===== src/rtl/calc_cmd_sequencer.sv =====
// Queues (number, opcode) commands and plays each one into the 8-bit calculator
// with a setup / Enter-press / release sequence, capturing NumOut once per command.
module calc_cmd_sequencer #(
    parameter int DEPTH        = 4,
    parameter int ENTER_CYCLES = 2,
    parameter int GAP_CYCLES   = 1
) (
    input  logic       clk,
    input  logic       rst_n,
    input  logic       ena,
    input  logic       cmd_valid,
    output logic       cmd_ready,
    input  logic [7:0] cmd_num,
    input  logic [1:0] cmd_op,
    output logic [7:0] NumIn,
    output logic [1:0] OpIn,
    output logic       Enter,
    input  logic [7:0] NumOut,
    output logic       res_valid,
    output logic [7:0] res_data,
    output logic       busy,
    output logic [7:0] done_count
);
    localparam int AW      = $clog2(DEPTH);
    localparam int CNT_MAX = (ENTER_CYCLES > GAP_CYCLES) ? ENTER_CYCLES : GAP_CYCLES;
    localparam int CW      = (CNT_MAX > 1) ? $clog2(CNT_MAX) : 1;

    localparam logic [AW:0]   PTR_INC    = (AW + 1)'(1'b1);
    localparam logic [CW-1:0] CNT_DEC    = CW'(1'b1);
    localparam logic [CW-1:0] CNT_ZERO   = CW'(1'b0);
    localparam logic [CW-1:0] ENTER_LOAD = CW'(ENTER_CYCLES - 1);
    localparam logic [CW-1:0] GAP_LOAD   = CW'(GAP_CYCLES - 1);

    typedef enum logic [1:0] {
        ST_IDLE    = 2'd0,
        ST_PRESENT = 2'd1,
        ST_ASSERT  = 2'd2,
        ST_RELEASE = 2'd3
    } state_t;

    state_t        state_r, state_s;
    logic [CW-1:0] cnt_r, cnt_s;
    logic [9:0]    mem_r [DEPTH];
    logic [AW:0]   wr_ptr_r, rd_ptr_r;
    logic [9:0]    head_s;
    logic          empty_s, full_s, push_s, pop_s;
    logic [7:0]    num_r, num_s;
    logic [1:0]    op_r, op_s;
    logic          enter_r, enter_s;
    logic          res_valid_r, res_valid_s;
    logic [7:0]    res_data_r, res_data_s;
    logic [7:0]    done_r, done_s;

    // Wrap bit distinguishes full from empty when the index bits match.
    assign empty_s   = (wr_ptr_r == rd_ptr_r);
    assign full_s    = (wr_ptr_r[AW] != rd_ptr_r[AW]) && (wr_ptr_r[AW-1:0] == rd_ptr_r[AW-1:0]);
    assign cmd_ready = rst_n & ena & ~full_s;
    assign push_s    = cmd_valid & cmd_ready;
    assign head_s    = mem_r[rd_ptr_r[AW-1:0]];

    assign NumIn      = num_r;
    assign OpIn       = op_r;
    assign Enter      = enter_r;
    assign res_data   = res_data_r;
    assign res_valid  = res_valid_r & ena;
    assign done_count = done_r;
    assign busy       = (state_r != ST_IDLE) | ~empty_s;

    // Command FIFO storage and pointers.
    always_ff @(posedge clk or negedge rst_n) begin
        if (!rst_n) begin
            wr_ptr_r <= '0;
            rd_ptr_r <= '0;
            for (int i = 0; i < DEPTH; i++) begin
                mem_r[i] <= 10'd0;
            end
        end else begin
            if (push_s) begin
                mem_r[wr_ptr_r[AW-1:0]] <= {cmd_op, cmd_num};
                wr_ptr_r                <= wr_ptr_r + PTR_INC;
            end
            if (pop_s) begin
                rd_ptr_r <= rd_ptr_r + PTR_INC;
            end
        end
    end

    // Sequencer state and registered calculator-side outputs.
    always_ff @(posedge clk or negedge rst_n) begin
        if (!rst_n) begin
            state_r     <= ST_IDLE;
            cnt_r       <= CNT_ZERO;
            num_r       <= 8'd0;
            op_r        <= 2'd0;
            enter_r     <= 1'b0;
            res_valid_r <= 1'b0;
            res_data_r  <= 8'd0;
            done_r      <= 8'd0;
        end else begin
            state_r     <= state_s;
            cnt_r       <= cnt_s;
            num_r       <= num_s;
            op_r        <= op_s;
            enter_r     <= enter_s;
            res_valid_r <= res_valid_s;
            res_data_r  <= res_data_s;
            done_r      <= done_s;
        end
    end

    // Next-state logic; with ena low everything holds, including a pending result pulse.
    always_comb begin
        state_s     = state_r;
        cnt_s       = cnt_r;
        num_s       = num_r;
        op_s        = op_r;
        enter_s     = enter_r;
        res_valid_s = res_valid_r;
        res_data_s  = res_data_r;
        done_s      = done_r;
        pop_s       = 1'b0;
        if (ena) begin
            res_valid_s = 1'b0;
            case (state_r)
                ST_IDLE: begin
                    enter_s = 1'b0;
                    if (!empty_s) begin
                        pop_s   = 1'b1;
                        num_s   = head_s[7:0];
                        op_s    = head_s[9:8];
                        state_s = ST_PRESENT;
                    end else begin
                        state_s = ST_IDLE;
                    end
                end
                ST_PRESENT: begin
                    enter_s = 1'b1;
                    cnt_s   = ENTER_LOAD;
                    state_s = ST_ASSERT;
                end
                ST_ASSERT: begin
                    if (cnt_r == CNT_ZERO) begin
                        enter_s     = 1'b0;
                        res_data_s  = NumOut;
                        res_valid_s = 1'b1;
                        done_s      = done_r + 8'd1;
                        cnt_s       = GAP_LOAD;
                        state_s     = ST_RELEASE;
                    end else begin
                        cnt_s = cnt_r - CNT_DEC;
                    end
                end
                ST_RELEASE: begin
                    enter_s = 1'b0;
                    if (cnt_r != CNT_ZERO) begin
                        cnt_s = cnt_r - CNT_DEC;
                    end else if (!empty_s) begin
                        pop_s   = 1'b1;
                        num_s   = head_s[7:0];
                        op_s    = head_s[9:8];
                        state_s = ST_PRESENT;
                    end else begin
                        state_s = ST_IDLE;
                    end
                end
                default: begin
                    enter_s = 1'b0;
                    state_s = ST_IDLE;
                end
            endcase
        end else begin
            pop_s = 1'b0;
        end
    end

endmodule


===== config.mk =====
export PLATFORM = asap7
export DESIGN_NAME = calc_cmd_sequencer
export DESIGN_NICKNAME = d
export VERILOG_FILES = /design/src/rtl/calc_cmd_sequencer.sv
export SDC_FILE = /design/constraint.sdc
export NUM_CORES = 1
export LEC_CHECK = 0
export BUFFER_PORTS_ARGS = -buffer_cell BUFx2_ASAP7_75t_R
export CAP_MARGIN = 15
export CORE_ASPECT_RATIO = 0.9
export CORE_MARGIN = 0.5
export CORE_UTILIZATION = 60
export CORNER = BC
export CTS_CLUSTER_SIZE = 16
export DETAILED_ROUTE_END_ITERATION = 6
export PLACE_DENSITY_LB_ADDON = 0.12
export SYNTH_ARGS = -nofsm -noshare
export SYNTH_HDL_FRONTEND = slang
export SYNTH_SLANG_ARGS = --single-unit

===== constraint.sdc =====
# times in ps, capacitances in fF
create_clock -name clk -period 484 [get_ports clk]
set_input_delay 96.8 -clock clk [delete_from_list [all_inputs] [get_ports clk]]
set_output_delay 96.8 -clock clk [all_outputs]
set_load 2 [all_outputs]

* Yosys cells after proc, flatten, opt, wreduce, memory -nomap -nowiden *
Index checks and enable logic that the tools add are counted.
Widths: inputs -> output; s select.

cells by class
  add/subtract/negate cells = 4
  $lt $le $gt $ge = 3
  equal/unequal tests = 8
  mux-type cells = 26
  bitwise gates (word level) = 10
  reductions and logical operators = 13

operators with widths
  kind                 number
  $bwmux 40            1
  $mux 10              3
  $bmux 10 s2          1
  $demux 10 s2         1
  $mux 8               2
  $pmux 8 s2           1
  $reduce_and 3->1     3
  $add 8x1->8 const B  1
  $mux 1               8
  $mux 2               4
  $pmux 2 s4           1
  $add 3x1->3 const B  2
  $ge 3x3->1 const B   2
  $not 2->3            2
  $reduce_bool 2->1    3
  $and 1x1->1          4
  $eq 2x2->1 const B   2
  $ne 2x2->1 const B   2
  $pmux 1 s2           2
  $pmux 2 s2           1
  $reduce_and 2->1     2
  $reduce_or 2->1      2
  $eq 3x3->1           1
  $lt 3x1->1 const B   1
  other kinds (9)      12

word-level totals
  register bits = 77
  input port bits = 22
  output and inout bits = 30
  logic and storage cells = 78

* Longest topological paths before layout *
Gate-level depths: netlist (run 1).

  depth after elaboration = 7
  depth in mapped cells = 7
  mapped depth without buffers = 5

* Worst setup path before layout (run 1) *
Ideal clock, no wire load.

  path type = input -> output
  start = in ena
  end = out cmd_ready
  arrival = 146.7 ps
  data required time = 387.2 ps
  setup slack = 240.5 ps
  stages = 3
  buffers on the path = 1
  cells stage by stage = BUFx6f > AND2x2 > AND2x2

between the ends
  cells in the longest elaborated chain, start to end = 2

RTL lines
  what                      RTL line  text
  start: declaration        10        input logic ena,
  $and 1x1->1 (2 in a row)  57        assign cmd_ready = rst_n & ena & ~full_s;
  end: declaration          12        output logic cmd_ready,

No other way between the ends.

* Worst setup path after layout (run 1) *
  start = reg rd_ptr_r[0]
  end = out cmd_ready

between the ends
  cells in the longest elaborated chain, start to end = 4

RTL lines
  what                      RTL line  text
  start: declaration        44        logic [AW:0] wr_ptr_r, rd_ptr_r;
  start signal: assignment  83        rd_ptr_r <= rd_ptr_r + PTR_INC;
  $eq 2x2->1                56        assign full_s = (wr_ptr_r[AW] != rd_ptr_r[AW]) && (wr_ptr_r[AW-1:0] == rd_ptr_r[AW-1:0]);
  $logic_and 1x1->1         56
  $not 1->1                 57
  $and 1x1->1               57

No other way between the ends.

==> results of run 1 <==
-- registers in the layout (all words and copies together), names as in the netlist --
signal,count
done_count,8
OpIn,2
mem_r,40
Enter,1
res_data,8
NumIn,8
cnt_r,1
rd_ptr_r,3
res_valid_r,1
wr_ptr_r,3
state_r,2
-- cells in the final DEF (no fill, tap or decap), drive strengths merged --
cell type	Yosys	layout
DFFASRHQN	77	77
TIEHI	1	77
BUF	20	67
AO21	61	61
INV	57	59
NOR2	43	43
AND2	26	26
OA211	20	20
NAND2	13	13
AOI21	11	11
XNOR2	11	11
OR3	7	7
XOR2	4	4
AND5	4	4
OA21	3	3
AO32	2	2
OR4	2	2
NOR3	1	1
AO211	1	1
AOI211	1	1
AND3	1	1
OAI21	1	1
OR2	1	1
AOI22	1	1
AND4	1	1
-- area by class of cell --
type / instances / area, um^2 / share of cell area
inverters: 57 / 2.51 / 0.0391
clock inverters: 2 / 0.160 / 0.00250
tie cells: 77 / 3.37 / 0.0525
repair buffers: 53 / 3.89 / 0.0606
multi-input cells: 215 / 21.7 / 0.338
flip-flops and latches: 77 / 29.2 / 0.455
well taps: 66 / 1.92 / 0.0300
clock buffers: 14 / 1.44 / 0.0225
-- through the flow --
| step | instances | utilization | hold WS (ps) |
|---|---|---|---|
| 2_1_floorplan | 446 | - | 38.0 |
| 3_3_place_gp | 545 | 0.700 | 39.3 |
| 3_5_place_dp | 545 | 0.700 | 39.5 |
| 4_1_cts | 561 | 0.717 | 40.0 |
| 5_1_grt | 561 | 0.717 | 41.0 |
| 6_report | 561 | 0.717 | 39.4 |
-- kinds of logic (layout without fill, tap and decap cells) --
| group | count (synthesis) | in the layout | share of synthesized area |
|---|---|---|---|
| AOI/OAI and AO/OA | 101 | 101 | 0.184 |
| and+or+nand+nor | 99 | 99 | 0.164 |
| DFF | 77 | 77 | 0.527 |
| buffers and inverters | 77 | 126 | 0.0805 |
| xor gates and xnor gates | 15 | 15 | 0.0442 |
| other | 1 | 77 | 0.000789 |
-- worst max-delay path, cell delays in order (launching register included) --
cell	delay (ps)
DFFASRHQNx1	94
XOR2x2	43
OR3x2	31
AND2x2	19
BUFx2	15
-- power groups by stage --
stage                     sequential (mW)  combinational [mW]  clock, mW
after global placement              0.530               0.521          0
final                               0.523               0.528      0.151
after detailed placement            0.532               0.528          0
after global routing                0.532               0.555      0.159
after CTS                           0.524               0.530      0.151
after floorplan                     0.509               0.472          0
-- synth_stat cells --
cell type,number
OR4x1,2
AO21x1,59
XOR2x1,1
AND4x1,1
AO211x2,1
DFFASRHQNx1,77
NAND2x1,13
BUFx6f,6
OA21x2,3
AO21x2,2
OR2x2,1
OAI21x1,1
OA211x2,20
XOR2x2,3
INVx1,56
AOI22x1,1
AND2x2,26
BUFx3,4
AO32x1,2
BUFx2,10
XNOR2x2,9
XNOR2x1,2
OR3x2,1
NOR2x1,43
AOI21x1,11
AOI211x1,1
AND3x1,1
NOR3x1,1
TIEHIx1,1
INVx2,1
OR3x1,6
AND5x2,1
AND5x1,3
-- how the worst max path moves through the flow --
stage / slack, ps / to / cells after the start
3_3_place_gp: 171 / cmd_ready / 4
6_report: 137 / cmd_ready / 4
3_5_place_dp: 169 / cmd_ready / 4
5_1_grt: 129 / cmd_ready / 4
2_1_floorplan: 240 / cmd_ready / 3
4_1_cts: 137 / cmd_ready / 4
-- layer usage --
layer  up-vias  wire (um)  global-route usage
M7           -          0                   0
M6           0          0                   0
M5           0         27              0.0293
M4          42         91              0.0216
M3         211        403               0.187
M2        1929        332               0.260
M1        1350          -                   -
==> metrics.md, run 1 <==
| Metric | Value |
|---|---|
| First-pass GRT wire length | `1450 um` |
| Max IR drop VDD | `0.00684 V` |
| Worst setup slack after layout | `137 ps` |
| Status | `finished clean` |
| Power consumption | `1.20 mW` |
| Final Skew | `4.27 ps` |
| DRC viols | `0` |
| Initial Utilization | `0.619` |
| Via count of the first global-routing pass | `3205` |
| Post-Syn Instances | `370` |
| Worst EP required | `387 ps` |
| Area grow syn2layout | `15.9%` |
| Fin nets | `512` |
| Synthesis-stage register bit count | `77` |
| Arrival time worst endpoint | `250 ps` |
| All-Layer GR Usage | `0.100` |
| Hold WC Path Type | `register to register` |
| Die ar. | `113 um^2` |
| Post-synthesis sequential area ratio | `0.527` |
| P_leak | `29.4 nW` |
| Worst-Skew Late Latency | `47 ps` |
| Mapped cell area | `55.4 um^2` |
| Total number of H-tree levels | `3` |
| RSZ-0062 raised after global routing | `no` |
| Syn Area/Cell | `0.150 um^2` |
| Design area | `64.2 um^2` |
| Placer Congestion | `0.545` |
| Critical path type | `register to output port` |
| Clk buf depth | `2` |
| Setup crit start kind | `register` |
| Final HPWL DP | `600 um` |
| DR WL/cell | `1.52 um` |
| Clock sink count | `77` |
| Core area | `89.5 um^2` |
| Max Fclk | `2.88 GHz` |
| Area leader, netlist | `DFFASRHQNx1` |
| # diodes | `0` |
| Resized Gates After CTS | `0` |
| Synth top area cells | `DFFASRHQNx1 53%, AO21x1 9.3%, NOR2x1 6.8%` |
| Clock slew at reported path FFs | `26 ps` |
| Minimum clock period | `347 ps` |
| Yosys warns | `1` |
| Place WS | `169 ps` |
| Total negative setup slack | `0 ps` |
| Drt pass-1 iters | `3` |
| Clock group share of total power | `0.125` |
| R2r startpoint | `rd_ptr_r[0]$_DFFE_PN0P_` |
| Final Setup Violations | `0` |
| Fillers | `487` |
| Cell Area, Placed | `62.6 um^2` |
| Setup crit start | `rd_ptr_r[0]$_DFFE_PN0P_` |
| Vias per Instance | `6.30` |
| Worst r2r dst | `mem_r[14]$_DFFE_PN0P_` |
| CTS hold repair buffers | `0` |
| Root Buffer | `BUFx2` |
| Crit end category | `output port` |
| Total net switching power | `0.426 mW` |
| Switching share of power | `0.354` |
| Combinational fraction of design power | `0.439` |
| Hold Path Stages | `1` |
| Post-synth cell types | `33` |
| Pwr/cell area | `18700 mW/mm^2` |
| Post-CTS Setup Repair Bufs | `0` |
| Die span in x | `11.1 um` |
| Relative slew slack | `0.567` |
| Largest net degree at the start of global routing | `46` |
| CP max FO | `24` |
| Worst-Margin Slew | `139 ps` |
| Num CTS Buffers | `9` |
| Worst r2r path cells | `5` |
| Congestion Overflow GR | `0` |
| Detailed Route WL | `854 um` |
| Port bufs | `51` |
| Reg2reg setup slack | `196 ps` |
| Via count | `3532` |
| Final worst path period share | `0.717` |
| WHS Endpoint | `OpIn[1]$_DFFE_PN0P_` |
| Fin. max-slew vios | `0` |
| Int Pwr | `0.776 mW` |
| Initial DRC count | `89` |
| Share of layout cells above drive strength 1 | `0.277` |
| I/O pins | `52` |
| Rows | `33` |
| Area share of the largest cell type after synthesis | `0.527` |
| Routed Antenna Nets | `0` |
| Reg power frac | `0.435` |
| Start point of the worst hold path | `OpIn[1]$_DFFE_PN0P_` |
| Max_cap viols | `0` |
| Die height | `10.1 um` |
| Final Hold Fails | `0` |
| CTS tree | `built` |
(Power assumes the default switching activity.)
==> run 2: changes to the inputs <==
--- a/config.mk
+++ b/config.mk
@@ -5,11 +5,12 @@
 export SDC_FILE = /design/constraint.sdc
 export NUM_CORES = 1
 export LEC_CHECK = 0
+export ABC_AREA = 1
 export BUFFER_PORTS_ARGS = -buffer_cell BUFx2_ASAP7_75t_R
 export CAP_MARGIN = 15
 export CORE_ASPECT_RATIO = 0.9
 export CORE_MARGIN = 0.5
-export CORE_UTILIZATION = 60
+export CORE_UTILIZATION = 54
 export CORNER = BC
 export CTS_CLUSTER_SIZE = 16
 export DETAILED_ROUTE_END_ITERATION = 6
==> constraint.sdc (replaced) <==
# times in ps, capacitances in fF
create_clock -name clk -period 280 [get_ports clk]
set_input_delay 56 -clock clk [delete_from_list [all_inputs] [get_ports clk]]
set_output_delay 56 -clock clk [all_outputs]
set_load 2 [all_outputs]
==> run 2 against run 1 <==
Sequential power is 51% higher. Critical path type unchanged. Design area increased by 18%. Largest cell class is now multi-input gates. Final cell count grew 18%.
==> metrics.md, run 2 <==
| Metric | Value |
|---|---|
| Die span in x | `12.7 um` |
| Initial Utilization | `0.554` |
| Placer Congestion | `0.554` |
| P_leak | `34.9 nW` |
| Minimum clock period | `248 ps` |
| Synth top cells by count | `84 x INVx1, 77 x DFFASRHQNx1, 70 x NAND2x1` |
| Vias per Instance | `6.46` |
| Final HPWL DP | `793 um` |
| M3 Usage GRT | `0.193` |
| Area leader, netlist | `DFFASRHQNx1` |
| Crit end category | `output port` |
| Clock sink count | `77` |
| Yosys warns | `1` |
| Area share of the largest cell type after synthesis | `0.442` |
| Worst-Skew Late Latency | `47 ps` |
| Synthesis-stage register bit count | `77` |
| Final Skew | `2.84 ps` |
| Status | `finished clean` |
| All-Layer GR Usage | `0.104` |
| Die height | `11.5 um` |
| CP max FO | `7` |
| Post-synth cell types | `27` |
| Syn Area/Cell | `0.142 um^2` |
| DR WL/cell | `1.78 um` |
| Total negative setup slack | `0 ps` |
| Total number of H-tree levels | `3` |
| Fin nets | `603` |
| Commonest cells after routing, fill and taps aside | `84 x INVx1, 77 x DFFASRHQNx1, 77 x TIEHIx1` |
| Post-synthesis sequential area ratio | `0.442` |
| Setup crit start kind | `register` |
| CTS hold repair buffers | `0` |
| Congestion Overflow GR | `0` |
| Setup crit start | `wr_ptr_r[0]$_DFFE_PN0P_` |
| Port bufs | `51` |
| Pwr/cell area | `30700 mW/mm^2` |
| Cell Area, Placed | `73.6 um^2` |
| Relative slew slack | `0.610` |
| # diodes | `0` |
| Async SR Flop Fraction | `1.00` |
| Via count | `4275` |
| Post-Syn Instances | `465` |
| Via count of the first global-routing pass | `3835` |
| Resized Gates After CTS | `0` |
| Max_cap viols | `0` |
| Die ar. | `145 um^2` |
| GR M4 Demand/Resource | `0.0389` |
| DRC viols | `0` |
| Share of layout cells above drive strength 1 | `0.172` |
| Mapped cell area | `66.0 um^2` |
| R2r startpoint | `rd_ptr_r[1]$_DFFE_PN0P_` |
| Area grow syn2layout | `14.4%` |
| Design area | `75.5 um^2` |
| Worst r2r path cells | `7` |
| Clk buf depth | `2` |
| Global routing's busiest layer | `M2` |
| Largest Register | `mem_r` |
| Root Buffer | `BUFx4` |
| Max Fclk | `4.03 GHz` |
| Drt pass-1 iters | `3` |
| Arrival time worst endpoint | `192 ps` |
| Commonest non-fill, non-tap cell in the layout | `INVx1` |
| Core area | `119 um^2` |
| Synth Flop Type | `DFFASRHQNx1` |
| RSZ-0062 raised after global routing | `no` |
| Post-CTS Setup Repair Bufs | `0` |
| Final Hold Fails | `0` |
| Critical path type | `register to output port` |
| Largest net degree at the start of global routing | `78` |
| Most common cell in the netlist | `INVx1` |
| Synth top area cells | `DFFASRHQNx1 44%, NAND3x1 10%, NAND2x1 9.3%` |
| CTS tree | `built` |
| Worst-Margin Slew | `125 ps` |
| Worst setup slack after layout | `32.0 ps` |
| First-pass GRT wire length | `1920 um` |
| Detailed Route WL | `1180 um` |
| Final worst path period share | `0.886` |
| GRT M2 Usage | `0.263` |
| Num CTS Buffers | `9` |
| Max reg flops | `40` |
| Rows | `38` |
| Max IR drop VDD | `0.00764 V` |
| Initial DRC count | `92` |
| Fin. max-slew vios | `0` |
| Worst EP required | `224 ps` |
| Final Setup Violations | `0` |
| Start point of the worst hold path | `ena` |
| Routed Antenna Nets | `0` |
| Place WS | `59.6 ps` |
| Clock slew at reported path FFs | `18 ps` |
| Hold WC Path Type | `input port to register` |
| Hold Path Stages | `2` |
| I/O pins | `52` |
## run 2: cell types whose count changed after synthesis, sizes merged, moves of 9 or more
cell   before  now
AOI22       1   10
AOI21      11    2
INV        57   84
NAND3       0   41
BUF        20   34
OAI21       1   47
OA211      20    0
NOR2       43   13
AND2       26    4
AO21       61   45
AND3        1   12
NAND2      13   71
## run 2: path summary, 6_finish.rpt
path | endpoint | slack, ps
min in group asynchronous | done_count[1]$_DFFE_PN0P_ | 24
min | res_valid_r$_DFFE_PN0P_ | 20
max in group asynchronous | NumIn[4]$_DFFE_PN0P_ | 215
max | busy | 32
max reg2reg | mem_r[39]$_DFFE_PN0P_ | 53
min reg2reg | res_valid_r$_DFFE_PN0P_ | 40
## run 2: cells by family after synthesis
group	Yosys count	share of synthesized area
XOR/XNOR	16	0.0393
flip-flops	77	0.442
AO/OA/AOI/OAI	108	0.176
buffers and inverters	118	0.0999
AND/OR/NAND/NOR	145	0.242
other	1	0.000663
## run 2: final cells by class
class	instances	area, um^2
Clock inverter	2	0.146
Tap cell	76	2.22
Sequential cell	77	29.2
Tie cell	77	3.37
Clock buffer	14	1.76
Timing Repair Buffer	63	5.00
Fill cell	662	43.6
Multi-Input combinational cell	269	30.2
Inverter	84	3.67
## run 2: worst max-delay path: stages (launching register included)
cell and delay (ps):
DFFASRHQNx1 65, XNOR2x2 30, NAND2x1 9, OR4x1 24
BUFx2 16
## run 2: power breakdown
group | internal, mW | leakage, nW | switching, mW | total [mW]
clock network | 0.161 | 1.55 | 0.143 | 0.304
registers | 0.672 | 8.64 | 0.118 | 0.790
logic | 0.471 | 24.7 | 0.751 | 1.22
total | 1.30 | 34.9 | 1.01 | 2.32
## run 2: through the flow
step                      cells  hold WS (ps)  power [mW]  utilization
after floorplan             541          38.3        1.85            -
after global placement      646          39.4        2.02        0.618
after detailed placement    646          40.1        2.03        0.618
after CTS                   662          18.3        2.33        0.634
after global routing        662          17.7        2.41        0.634
final                       662          20.4        2.32        0.634
## run 2: metal layers
layer / wire, um / share of wire
M2: 466 / 0.39
M3: 574 / 0.49
M4: 115 / 0.097
M5: 25 / 0.021
M6: 0 / 0
M7: 0 / 0
==> run 3: changes to the inputs <==
--- a/config.mk
+++ b/config.mk
@@ -6,14 +6,14 @@
 export NUM_CORES = 1
 export LEC_CHECK = 0
 export ABC_AREA = 1
-export BUFFER_PORTS_ARGS = -buffer_cell BUFx2_ASAP7_75t_R
 export CAP_MARGIN = 15
 export CORE_ASPECT_RATIO = 0.9
 export CORE_MARGIN = 0.5
-export CORE_UTILIZATION = 54
+export CORE_UTILIZATION = 57
 export CORNER = BC
 export CTS_CLUSTER_SIZE = 16
 export DETAILED_ROUTE_END_ITERATION = 6
+export DONT_BUFFER_PORTS = 1
 export PLACE_DENSITY_LB_ADDON = 0.12
 export SYNTH_ARGS = -nofsm -noshare
 export SYNTH_HDL_FRONTEND = slang
==> run 3 against run 2 <==
Sequential cell count unchanged. Clock power shrank 4%. Design area fell by 5.4%. Routed wire length down 1.4%. Combinational power down 7%. Clock skew increased by 0.44 ps. Utilization is essentially flat. Die area is 4.8% lower. Sequential power grew 0.9%. Non-clock buffer count down 53. Setup slack improved by 9.6 ps. Global-route usage is 0.68 points higher. Largest cell class unchanged.
==> metrics.md, run 3 (synthesis gave the netlist of run 2 again) <==
| Metric | Value |
|---|---|
| Place WS | `53.4 ps` |
| Hold WC Path Type | `input port to register` |
| Wire length on M2 | `468 um` |
| Initial DRC count | `119` |
| Congestion Overflow GR | `0` |
| Crit end category | `output port` |
| Final HPWL DP | `785 um` |
| Clock slew at reported path FFs | `18 ps` |
| Worst setup slack after layout | `41.6 ps` |
| Final core occ | `0.634` |
| Worst-Skew Late Latency | `47 ps` |
| DRC viols | `0` |
| Total negative setup slack | `0 ps` |
| Setup crit start kind | `register` |
| All-Layer GR Usage | `0.111` |
| Int Pwr | `1.23 mW` |
| Largest stage delay, worst path | `65 ps` |
| Final Skew | `3.28 ps` |
| CTS tree | `built` |
| Root Buffer | `BUFx4` |
| FF+latch area | `29.2 um^2` |
| Max_cap viols | `0` |
| Reg power frac | `0.360` |
| First-pass GRT wire length | `1900 um` |
| RSZ-0062 raised after global routing | `no` |
| Rows | `37` |
| Die ar. | `138 um^2` |
| Share of layout cells above drive strength 1 | `0.0883` |
| Crit path cell chain | `XNOR2x2 > NAND2x1 > OR4x1` |
| Hold slack | `7.43 ps` |
| Drt pass-1 iters | `3` |
| Via count of the first global-routing pass | `3714` |
| Arrival time worst endpoint | `182 ps` |
| CP max FO | `7` |
| Clock group share of total power | `0.132` |
| Commonest non-fill, non-tap cell in the layout | `INVx1` |
| Placer Congestion | `0.530` |
| Critical path type | `register to output port` |
| Fillers | `626` |
| Pwr/cell area | `31000 mW/mm^2` |
| Die span in x | `12.3 um` |
| Num CTS Buffers | `9` |
| Max Fclk | `4.19 GHz` |
| M3 routed WL | `526 um` |
| Die height | `11.2 um` |
| Detailed Route WL | `1160 um` |
| Fin nets | `550` |
| Worst EP required | `224 ps` |
| Initial Utilization | `0.585` |
| Commonest cells after routing, fill and taps aside | `84 x INVx1, 77 x DFFASRHQNx1, 77 x TIEHIx1` |
| Largest Register | `mem_r` |
| Max reg flops | `40` |
| P_leak | `32.2 nW` |
| Power consumption | `2.22 mW` |
| Combinational fraction of design power | `0.508` |
| Final Setup Violations | `0` |
| Port bufs | `0` |
| Final Hold Fails | `0` |
| Multi-input logic area | `30.2 um^2` |
| Core area | `113 um^2` |
| # diodes | `0` |
| Via count | `4114` |
| Final worst path period share | `0.852` |
| Vias per Instance | `6.79` |
| Total number of H-tree levels | `3` |
| Max IR drop VDD | `0.0128 V` |
| Relative slew slack | `0.671` |
| Clk buf depth | `2` |
| CP max stage cell | `DFFASRHQNx1` |
| DR WL/cell | `1.92 um` |
| Clock sink count | `77` |
| Total net switching power | `0.985 mW` |
| Status | `finished clean` |
| Minimum clock period | `238 ps` |
| I/O pins | `52` |
| Area grow syn2layout | `8.29%` |
| M4 WL | `120 um` |
| Worst-Margin Slew | `105 ps` |
| Switching share of power | `0.444` |
| Largest net degree at the start of global routing | `78` |
| Fin. max-slew vios | `0` |
| Routed Antenna Nets | `0` |
-- run 3: cell types whose count changed in the layout (fill, tap and decap cells not counted) --
cell    previous run  this run
BUFx3              8         5
BUFx8              0         2
BUFx6f             4         3
BUFx2             53         4
INVx3              2         0
BUFx12             3         2
-- run 3: final timing paths --
kind | start | endpoint | slack [ps] | cells past startpoint
max reg2reg | rd_ptr_r[0]$_DFFE_PN0P_ | NumIn[3]$_DFFE_PN0P_ | 48 | 6
min reg2reg | res_valid_r$_DFFE_PN0P_ | res_valid_r$_DFFE_PN0P_ | 41 | 1
min | ena | state_r[1]$_DFFE_PN0P_ | 7 | 1
min in group asynchronous | rst_n | done_count[1]$_DFFE_PN0P_ | 14 | 1
max | wr_ptr_r[0]$_DFFE_PN0P_ | busy | 42 | 3
max in group asynchronous | rst_n | mem_r[4]$_DFFE_PN0P_ | 234 | 1
-- run 3: critical path: cells and delay by family, from the launching register on --
family / cells / cell delay (ps)
and+or+nand+nor: 2 / 38
xor gates and xnor gates: 1 / 30
DFF: 1 / 65
-- run 3: layout make-up --
class                   count  share of cell area
well taps                  74              0.0302
tie cells                  77              0.0471
flip-flops and latches     77               0.408
multi-input cells         269               0.422
repair buffers             10              0.0157
clock buffers              15              0.0249
inverters                  84              0.0514
-- run 3: stage by stage --
step                      area, um^2  cells
after global routing            71.5    606
after floorplan                 69.3    541
final                           71.5    606
after CTS                       71.4    605
after global placement          69.4    589
after detailed placement        69.4    589
-- run 3: routing by layer --
layer | vias up | share of wire | GRT usage
M5 | 0 | 0.041 | 0.0408
M7 | - | 0 | 0
M3 | 255 | 0.45 | 0.196
M2 | 2310 | 0.40 | 0.285
M1 | 1505 | - | -
M4 | 44 | 0.10 | 0.0310
M6 | 0 | 0 | 0
-- run 3: power by group through the flow --
stage                     clock (mW)  sequential [mW]  combinational, mW
after floorplan                    0            0.769               1.08
after global placement             0            0.806               1.11
after detailed placement           0            0.808               1.12
after CTS                      0.294            0.797               1.13
after global routing           0.306            0.808               1.18
final                          0.293            0.797               1.13
-- run 3: what timing repair did --
item	CTS	global route
hold endpoints to repair	77	1
setup buffers	0	0
hold buffers	1	1
